===== src/rtl/keypad_scanner.sv =====
// 4x4 matrix keypad scanner: column drive, synchronized row sampling, per-sweep
// classification and a debounce/hold FSM that emits one key_valid per press.
//
// state      | meaning
// -----------+--------------------------------------------------------------
// S_IDLE     | no key accepted; waiting for a sweep with exactly one contact
// S_DEBOUNCE | candidate seen; counting identical single-contact sweeps
// S_HELD     | key accepted; counting empty sweeps until release is accepted
module keypad_scanner #(
  parameter int unsigned SCAN_DIV       = 50000,
  parameter int unsigned DEBOUNCE_SCANS = 4
) (
  input  logic       clk,
  input  logic       clr_n,
  input  logic [3:0] row,
  output logic [3:0] col,
  output logic [3:0] key_code,
  output logic       key_valid,
  output logic       key_held
);

  localparam int unsigned DIV_W = (SCAN_DIV > 1) ? $clog2(SCAN_DIV) : 1;
  localparam logic [DIV_W-1:0] DIV_LAST = DIV_W'(SCAN_DIV - 1);
  localparam logic [3:0] DEB_N = 4'(DEBOUNCE_SCANS);

  typedef enum logic [1:0] {S_IDLE, S_DEBOUNCE, S_HELD} state_t;

  // sweep contact classes
  localparam logic [1:0] C_NONE   = 2'd0;
  localparam logic [1:0] C_SINGLE = 2'd1;
  localparam logic [1:0] C_MULTI  = 2'd2;

  function automatic logic [3:0] key_map(input logic [1:0] r, input logic [1:0] c);
    logic [3:0] k;
    case ({r, c})
      4'h0: k = 4'h1;  4'h1: k = 4'h2;  4'h2: k = 4'h3;  4'h3: k = 4'hA;
      4'h4: k = 4'h4;  4'h5: k = 4'h5;  4'h6: k = 4'h6;  4'h7: k = 4'hB;
      4'h8: k = 4'h7;  4'h9: k = 4'h8;  4'hA: k = 4'h9;  4'hB: k = 4'hC;
      4'hC: k = 4'h0;  4'hD: k = 4'hF;  4'hE: k = 4'hE;  default: k = 4'hD;
    endcase
    return k;
  endfunction

  logic [3:0]       row_s1_q, row_s2_q;
  logic [DIV_W-1:0] div_q;
  logic [1:0]       col_idx_q;
  logic [3:0]       col_q;
  logic [1:0]       acc_cnt_q;
  logic [3:0]       acc_code_q;
  logic             tick;

  always_ff @(posedge clk or negedge clr_n) begin
    if (!clr_n) begin
      row_s1_q <= 4'hF;
      row_s2_q <= 4'hF;
    end else begin
      row_s1_q <= row;
      row_s2_q <= row_s1_q;
    end
  end

  assign tick = (div_q == DIV_LAST);

  // Per-column reading and its merge into the running sweep classification
  logic [3:0] pressed;
  logic [1:0] col_cnt, row_idx, sum_cnt;
  logic [3:0] sum_code;

  always_comb begin
    pressed = ~row_s2_q;
    row_idx = 2'd0;
    case (pressed)
      4'b0010: row_idx = 2'd1;
      4'b0100: row_idx = 2'd2;
      4'b1000: row_idx = 2'd3;
      default: row_idx = 2'd0;
    endcase
    if (pressed == 4'b0000)  col_cnt = C_NONE;
    else if ($onehot(pressed)) col_cnt = C_SINGLE;
    else                     col_cnt = C_MULTI;

    if (acc_cnt_q == C_NONE) begin
      sum_cnt  = col_cnt;
      sum_code = key_map(row_idx, col_idx_q);
    end else begin
      sum_cnt  = (col_cnt == C_NONE) ? acc_cnt_q : C_MULTI;
      sum_code = acc_code_q;
    end
  end

  logic sweep_done;
  assign sweep_done = tick && (col_idx_q == 2'd3);

  always_ff @(posedge clk or negedge clr_n) begin
    if (!clr_n) begin
      div_q      <= '0;
      col_idx_q  <= 2'd0;
      col_q      <= 4'b1110;
      acc_cnt_q  <= C_NONE;
      acc_code_q <= 4'h0;
    end else if (tick) begin
      div_q      <= '0;
      col_idx_q  <= col_idx_q + 2'd1;
      col_q      <= ~(4'b0001 << (col_idx_q + 2'd1));
      acc_cnt_q  <= sweep_done ? C_NONE : sum_cnt;
      acc_code_q <= sweep_done ? 4'h0 : sum_code;
    end else begin
      div_q <= div_q + 1'b1;
    end
  end

  state_t     state_q, state_d;
  logic [3:0] cand_q, cand_d;
  logic [3:0] cnt_q, cnt_d;
  logic [3:0] rel_q, rel_d;
  logic [3:0] key_code_q, key_code_d;
  logic       key_valid_q, key_valid_d;
  logic       key_held_q, key_held_d;

  always_ff @(posedge clk or negedge clr_n) begin
    if (!clr_n) begin
      state_q     <= S_IDLE;
      cand_q      <= 4'h0;
      cnt_q       <= 4'h0;
      rel_q       <= 4'h0;
      key_code_q  <= 4'h0;
      key_valid_q <= 1'b0;
      key_held_q  <= 1'b0;
    end else begin
      state_q     <= state_d;
      cand_q      <= cand_d;
      cnt_q       <= cnt_d;
      rel_q       <= rel_d;
      key_code_q  <= key_code_d;
      key_valid_q <= key_valid_d;
      key_held_q  <= key_held_d;
    end
  end

  always_comb begin
    state_d     = state_q;
    cand_d      = cand_q;
    cnt_d       = cnt_q;
    rel_d       = rel_q;
    key_code_d  = key_code_q;
    key_valid_d = 1'b0;
    key_held_d  = key_held_q;
    if (sweep_done) begin
      case (state_q)
        S_IDLE: begin
          if (sum_cnt == C_SINGLE) begin
            state_d = S_DEBOUNCE;
            cand_d  = sum_code;
            cnt_d   = 4'd1;
          end
        end
        S_DEBOUNCE: begin
          if (sum_cnt == C_SINGLE && sum_code == cand_q) begin
            // counter never exceeds the threshold, so it cannot wrap
            if (cnt_q + 4'd1 >= DEB_N) begin
              state_d     = S_HELD;
              cnt_d       = 4'd0;
              rel_d       = 4'd0;
              key_code_d  = cand_q;
              key_valid_d = 1'b1;
              key_held_d  = 1'b1;
            end else begin
              cnt_d = cnt_q + 4'd1;
            end
          end else begin
            state_d = S_IDLE;
            cnt_d   = 4'd0;
          end
        end
        S_HELD: begin
          if (sum_cnt == C_NONE) begin
            if (rel_q + 4'd1 >= DEB_N) begin
              state_d    = S_IDLE;
              rel_d      = 4'd0;
              key_held_d = 1'b0;
            end else begin
              rel_d = rel_q + 4'd1;
            end
          end else begin
            rel_d = 4'd0;
          end
        end
        default: state_d = S_IDLE;
      endcase
    end
  end

  assign col       = col_q;
  assign key_code  = key_code_q;
  assign key_valid = key_valid_q;
  assign key_held  = key_held_q;

endmodule


===== config.mk =====
export PLATFORM = asap7
export DESIGN_NAME = keypad_scanner
export DESIGN_NICKNAME = d
export VERILOG_FILES = /design/src/rtl/keypad_scanner.sv
export SDC_FILE = /design/constraint.sdc
export NUM_CORES = 1
export LEC_CHECK = 0
export ABC_AREA = 1
export BUFFER_PORTS_ARGS = -buffer_cell BUFx2_ASAP7_75t_R
export CAP_MARGIN = 10
export CORE_AREA = 3 3 12.1 12.3
export CORNER = BC
export CTS_CLUSTER_SIZE = 12
export DETAILED_ROUTE_END_ITERATION = 7
export DIE_AREA = 0 0 15.1 15.3
export PLACE_DENSITY = 0.79
export SLEW_MARGIN = 15
export SYNTH_ARGS = -nofsm -noshare
export SYNTH_HDL_FRONTEND = slang
export SYNTH_SLANG_ARGS = --single-unit

===== constraint.sdc =====
# times in ps, capacitances in fF
create_clock -name clk -period 295 [get_ports clk]
set_input_delay 59 -clock clk [delete_from_list [all_inputs] [get_ports clk]]
set_output_delay 59 -clock clk [all_outputs]
set_load 10 [all_outputs]

==> impl_metrics.env, run 1 <==
export IMPL_final_setup_tns_ps=0
export IMPL_multi_input_area_um2=24.2
export IMPL_hold_violations=0
export IMPL_die_y_um=15.3
export IMPL_wl_m3_um=398
export IMPL_final_common_cell="INVx1"
export IMPL_finClkSkew_ps=4.65
export IMPL_synth_ff_latch_count=52
export IMPL_antenna_left=0
export IMPL_slowest_stage="DFFASRHQNx1"
export IMPL_cp_data_arrival_time_ps=302
export IMPL_m4_length_um=68
export IMPL_clk_root_buffer_cell="BUFx2"
export IMPL_rows=33
export IMPL_hold_path_class="input port to flop"
export IMPL_switching_share=0.359
export IMPL_outcome="finished clean"
export IMPL_grt_usage=0.0414
export IMPL_die_x_um=15.1
export IMPL_pwr_density_cell_nw_per_um2=6300
export IMPL_drt_first_pass_iters=2
export IMPL_gp_congestion=0.549
export IMPL_drv_cap=0
export IMPL_pwr_share_comb=0.134
export IMPL_post_route_drc_count=0
export IMPL_critPathMaxFanout=9
export IMPL_routed_via_density=6.07
export IMPL_drt_iter0_markers=57
export IMPL_die_area_um2=231
export IMPL_start_kind="flop"
export IMPL_period_share=0.925
export IMPL_syn_area_per_cell_um2=0.139
export IMPL_seq_area_frac_synth=0.411
export IMPL_wl_per_cell_um=1.56
export IMPL_cts_resized_gates=0
export IMPL_synth_top_area_share=0.411
export IMPL_cts_tree="built"
export IMPL_vdd_drop_max_uv=2290
export IMPL_setup_viol=0
export IMPL_p_leak_nw=26.4
export IMPL_critPathKind="flop to flop"
export IMPL_regArea_um2=19.7
export IMPL_core_um2=80.8
export IMPL_ios=16
export IMPL_grt_pass1_vias=2794
export IMPL_htreeDepth=2
export IMPL_end_kind="flop"
export IMPL_initial_core_util=0.594
export IMPL_cp_required_ps=324
export IMPL_rsz0062_at_grt="no"
export IMPL_finalPower_w=0.000337
export IMPL_fmax_mhz=3660
export IMPL_clock_sink_count=52
export IMPL_fin_util=0.662
export IMPL_power_switching_w=0.000121
export IMPL_totalWireLength_um=753
export IMPL_slew_violations=0
export IMPL_syn_cell_area_um2=48.0
export IMPL_worst_path_most_repeated_cell="OAI21x1"
export IMPL_ys_top_cells_by_area="DFFASRHQNx1, OAI21x1, INVx1, NAND2x1, NOR2x1"
export IMPL_synth_largest_area_cell="DFFASRHQNx1"
export IMPL_post_cts_setup_buffers=0
export IMPL_grt_pass1_wl_um=1290
export IMPL_seqPwrFrac=0.480
export IMPL_insertion_delay_ps=43
export IMPL_nets=422
export IMPL_yosysWarnings=1
export IMPL_drive_above_1_share=0.192
export IMPL_syn_to_final_growth_pct=11.4
export IMPL_n_fill_cell=444
export IMPL_clk_pin_slew_ps=35
export IMPL_hold_buffers=0
export IMPL_dp_hpwl_um=633
export IMPL_m2_length_um=278
export IMPL_slowest_delay_ps=75
export IMPL_diodes=0
export IMPL_p_int_w=0.000216
export IMPL_relSlewSlack=0.685
export IMPL_min_period_ps=273
export IMPL_worst_pin_slew_ps=101
export IMPL_vias=2931
export IMPL_overflow=0
export IMPL_syn_inst=346
export IMPL_port_buffers=15
export IMPL_grt_start_max_net_pins=29
export IMPL_pwr_share_clk=0.386
export IMPL_cts_buffers=5
export IMPL_crit_chain="INVx1 > OAI21x1 > AOI21x1 > INVx1 > AOI21x1 > OAI21x1 > NAND2x2 > NOR3x2 > NAND2x2 > NAND2x1 > OAI21x1"
export IMPL_ctsLongestPathBuffers=2
export IMPL_synth_cell_types=35
export IMPL_final_cell_mix="INVx1, DFFASRHQNx1, TIEHIx1"
[final timing paths]
kind | startpoint | end | slack (ps) | cells past startpoint
max | col_idx_q[0] | key_code[0] | 22 | 11
min reg2reg | row_s1_q[1] | row_s2_q[1] | 32 | 1
min | row[2] | row_s1_q[2] | 11 | 1
min in group asynchronous | clr_n | div_q[2] | 27 | 1
max reg2reg | col_idx_q[0] | key_code[0] | 22 | 11
max in group asynchronous | clr_n | div_q[15] | 198 | 2
[cell type report]
class / instances / area share
multi-input cells: 215 / 0.453
repair buffers: 19 / 0.0270
tie cells: 52 / 0.0425
flip-flops and latches: 52 / 0.369
clock inverters: 2 / 0.00327
clock buffers: 6 / 0.0101
inverters: 71 / 0.0594
well taps: 66 / 0.0360
[flip-flops by register name, indices dropped and copies added (netlist names)]
register    flops
div_q          16
acc_code_q      4
cand_q          4
col             4
key_code        4
row_s1_q        4
row_s2_q        4
acc_cnt_q       2
cnt_q           2
col_idx_q       2
rel_q           2
state_q         2
key_held        1
key_valid       1
[critical path, delay by kind of cell (launching register included)]
family | cells | cell delay [ps]
AO/OA/AOI/OAI | 5 | 66
buffers and inverters | 2 | 44
flip-flops | 1 | 75
AND/OR/NAND/NOR | 4 | 71
[metrics by stage]
| step | instances | worst slack [ps] | hold WS, ps | area [um^2] |
|---|---|---|---|---|
| final | 483 | 22.0 | 11.2 | 53.5 |
| after global routing | 483 | 10.5 | 8.23 | 53.5 |
| after detailed placement | 475 | 27.4 | 31.1 | 52.8 |
| after global placement | 475 | 33.7 | 30.8 | 52.8 |
| after floorplan | 397 | 51.1 | 30.8 | 50.2 |
| after CTS | 483 | 21.3 | 10.7 | 53.5 |
[power groups by stage]
stage               clock, W  sequential, W  combinational (W)
floorplan                  0       0.000167          0.0000356
global placement           0       0.000167          0.0000446
detailed placement         0       0.000167          0.0000450
CTS                 0.000133       0.000162          0.0000450
global route        0.000139       0.000162          0.0000481
finish              0.000130       0.000162          0.0000451
[cells in the mapped netlist]
master / number
AO22x1: 5
NOR2x2: 4
NAND2x1: 33
OA21x2: 7
BUFx6f: 2
OAI21x1: 26
AOI21x1: 17
DFFASRHQNx1: 52
XOR2x1: 1
NAND2x2: 8
NOR3x2: 1
NOR3x1: 5
XNOR2x1: 1
AOI211x1: 1
INVx1: 66
XNOR2x2: 1
OR4x1: 5
AND2x4: 2
BUFx2: 4
OR3x1: 1
AOI22x1: 2
XOR2x2: 13
INVx2: 5
BUFx12f: 1
NAND3x1: 11
OAI22x1: 1
AND4x1: 1
AND2x2: 11
NOR2x1: 30
TIEHIx1: 1
AND3x1: 13
OA211x2: 1
AO21x1: 11
OR5x1: 2
AO32x1: 1
[logic make-up after synthesis]
| kind of cell | synth area share |
|---|---|
| other | 0.000911 |
| flip-flops | 0.411 |
| AND/OR/NAND/NOR | 0.280 |
| AO/OA/AOI/OAI | 0.171 |
| XOR/XNOR | 0.0541 |
| buffers and inverters | 0.0838 |
[routing by layer]
metal / share of wire / vias to the layer above / global-route usage
M4: 0.090 / 11 / 0.0161
M1: - / 1176 / -
M2: 0.37 / 1638 / 0.0874
M7: 0 / - / 0
M5: 0.012 / 0 / 0.00785
M3: 0.53 / 106 / 0.0882
M6: 0 / 0 / 0
Note: power is estimated with default switching activity, not from simulation.
==> inputs of run 2 (changes only) <==
--- a/config.mk
+++ b/config.mk
@@ -8,12 +8,12 @@
 export ABC_AREA = 1
 export BUFFER_PORTS_ARGS = -buffer_cell BUFx2_ASAP7_75t_R
 export CAP_MARGIN = 10
-export CORE_AREA = 3 3 12.1 12.3
+export CORE_AREA = 3 3 12.4 12.6
 export CORNER = BC
 export CTS_CLUSTER_SIZE = 12
 export DETAILED_ROUTE_END_ITERATION = 7
-export DIE_AREA = 0 0 15.1 15.3
-export PLACE_DENSITY = 0.79
+export DIE_AREA = 0 0 15.4 15.6
+export PLACE_DENSITY = 0.77
 export SLEW_MARGIN = 15
 export SYNTH_ARGS = -nofsm -noshare
 export SYNTH_HDL_FRONTEND = slang
==> constraint.sdc (replaced) <==
# times in ps, capacitances in fF
create_clock -name clk -period 240 [get_ports clk]
set_input_delay 48 -clock clk [delete_from_list [all_inputs] [get_ports clk]]
set_output_delay 48 -clock clk [all_outputs]
set_load 10 [all_outputs]
==> run 2 against run 1 <==
Setup slack worse by 34 ps. Critical endpoint is now key_code[1]. Clock-buffer cell count grew 1. Final cell count is 10% higher. Sequential share of layout area decreased by 3.0 points. Sequential power increased by 22%. Worst hold slack better by 0.77 ps. Total power is 25% higher. The flow now finishes with violations (setup timing). First-iteration DRC count fell by 37%.
==> impl_metrics.env, run 2 (synthesis results as in run 1) <==
export IMPL_setup_viol=11
export IMPL_finClkSkew_ps=5.53
export IMPL_rows=34
export IMPL_cp_required_ps=269
export IMPL_insertion_delay_ps=44
export IMPL_relSlewSlack=0.578
export IMPL_die_x_um=15.4
export IMPL_final_common_cell="INVx1"
export IMPL_largest_reg_flops=16
export IMPL_die_area_um2=240
export IMPL_antenna_left=0
export IMPL_worst_hold_slack_ps=12.0
export IMPL_finalPower_w=0.000420
export IMPL_seqPwrFrac=0.471
export IMPL_n_fill_cell=456
export IMPL_cts_buffers=5
export IMPL_totalWireLength_um=821
export IMPL_period_share=1.05
export IMPL_startpoint="row_s2_q[3]"
export IMPL_die_y_um=15.6
export IMPL_multi_input_area_um2=24.5
export IMPL_drv_cap=0
export IMPL_grt_start_max_net_pins=36
export IMPL_syn_to_final_growth_pct=21.2
export IMPL_pwr_share_comb=0.179
export IMPL_rsz0062_at_grt="yes"
export IMPL_grt_usage=0.0425
export IMPL_gp_congestion=0.554
export IMPL_hold_path_class="input port to flop"
export IMPL_hold_violations=0
export IMPL_routed_via_density=5.86
export IMPL_p_int_w=0.000269
export IMPL_p_leak_nw=32.0
export IMPL_fmax_mhz=3970
export IMPL_drt_first_pass_iters=2
export IMPL_initial_core_util=0.560
export IMPL_r2r_end="key_code[1]"
export IMPL_rr_startpoint="row_s2_q[3]"
export IMPL_critPathCapture="key_code[1]"
export IMPL_r2r_cells=12
export IMPL_grt_pass1_wl_um=1400
export IMPL_final_cell_mix="INVx1, DFFASRHQNx1, TIEHIx1"
export IMPL_switching_share=0.359
export IMPL_ctsLongestPathBuffers=2
export IMPL_pwr_share_clk=0.350
export IMPL_critPathMaxFanout=8
export IMPL_power_switching_w=0.000151
export IMPL_overflow=0
export IMPL_port_buffers=15
export IMPL_top_register="div_q"
export IMPL_clk_root_buffer_cell="BUFx2"
export IMPL_worst_pin_slew_ps=135
export IMPL_wl_per_cell_um=1.54
export IMPL_vias=3117
export IMPL_cts_tree="built"
export IMPL_core_um2=85.8
export IMPL_outcome="finished with violations"
export IMPL_fin_ws_ps=-11.7
export IMPL_violations="setup timing"
export IMPL_pwr_density_cell_nw_per_um2=7220
export IMPL_ios=16
export IMPL_regArea_um2=19.7
export IMPL_cp_data_arrival_time_ps=280
export IMPL_slew_violations=0
export IMPL_drive_above_1_share=0.284
export IMPL_min_period_ps=252
export IMPL_grt_pass1_vias=3084
export IMPL_start_kind="flop"
export IMPL_dp_hpwl_um=670
export IMPL_end_kind="flop"
export IMPL_htreeDepth=2
export IMPL_r2r_setup_slack_ps=-12
export IMPL_critPathKind="flop to flop"
export IMPL_final_setup_tns_ps=-76.0
export IMPL_diodes=0
export IMPL_nets=469
export IMPL_drt_iter0_markers=36
export IMPL_vdd_drop_max_uv=3080
export IMPL_clk_pin_slew_ps=35
export IMPL_clock_sink_count=52
export IMPL_post_route_drc_count=0
## run 2: cell count changes in the layout (fill, tap and decap cells not counted)
cell	before	now
AND3x1	13	12
AND3x2	0	1
BUFx2	20	26
BUFx3	4	40
BUFx6f	0	7
BUFx8	1	0
INVx1	66	65
NAND2x1	33	32
NAND2x2	8	9
NOR2x1	30	29
NOR2x2	4	5
NOR3x1	5	4
NOR3x2	1	2
## run 2: cell type report
class | count | area share
Clock buffer | 7 | 0.00877
Clock inverter | 1 | 0.00175
Inverter | 71 | 0.0551
Multi-Input combinational cell | 215 | 0.421
Sequential cell | 52 | 0.339
Tap cell | 68 | 0.0341
Tie cell | 52 | 0.0391
Timing Repair Buffer | 66 | 0.101
## run 2: how the worst min path moves through the flow
stage,slack [ps],cells past startpoint,from,end
4_1_cts,11,2,row[2],row_s1_q[2]
6_report,12,2,row[3],row_s1_q[3]
5_1_grt,9,2,row[1],row_s1_q[1]
3_5_place_dp,31,1,row_s1_q[2],row_s2_q[2]
2_1_floorplan,22,0,clr_n,col[1]
3_3_place_gp,31,1,row_s1_q[2],row_s2_q[2]
## run 2: repair_timing
action / CTS / global route
endpoints found under the hold margin: 4 / 0
setup endpoints to repair: 11 / 14
resized for setup: 5 / 3
hold buffers: 4 / 0
pin swaps: 28 / 6
setup buffers: 10 / 4
## run 2: critical path, stage by stage (launching register included)
cell and delay [ps]:
DFFASRHQNx1 48, BUFx3 20, XOR2x2 34, NAND3x1 14, NAND2x1 14, AOI21x1 12, OAI21x1 11, NAND2x1 11
NAND2x2 17, NOR3x2 17, NAND2x2 20, NAND2x1 11, OAI21x1 6
## run 2: through the flow
stage,util,area (um^2),setup WS (ps),instances
4_1_cts,0.673,57.8,-10.5,528
6_report,0.679,58.2,-11.7,532
2_1_floorplan,-,50.3,-3.66,397
3_5_place_dp,0.648,55.5,-11.5,506
3_3_place_gp,0.648,55.5,-5.58,506
5_1_grt,0.679,58.2,-22.6,532
## run 2: layer usage
metal  vias to the layer above  wire length, um  GRT usage
M3                         105              445     0.0937
M7                           -                0          0
M6                           0                0          0
M4                           9               66     0.0137
M2                        1735              297     0.0876
M5                           0               11    0.00870
M1                        1268                -          -
## run 2: power groups by stage
stage               Sequential, W  Clock [W]  Combinational, W
detailed placement       0.000205          0         0.0000643
global route             0.000198   0.000158         0.0000794
floorplan                0.000205          0         0.0000438
CTS                      0.000198   0.000151         0.0000729
global placement         0.000205          0         0.0000638
finish                   0.000198   0.000147         0.0000754
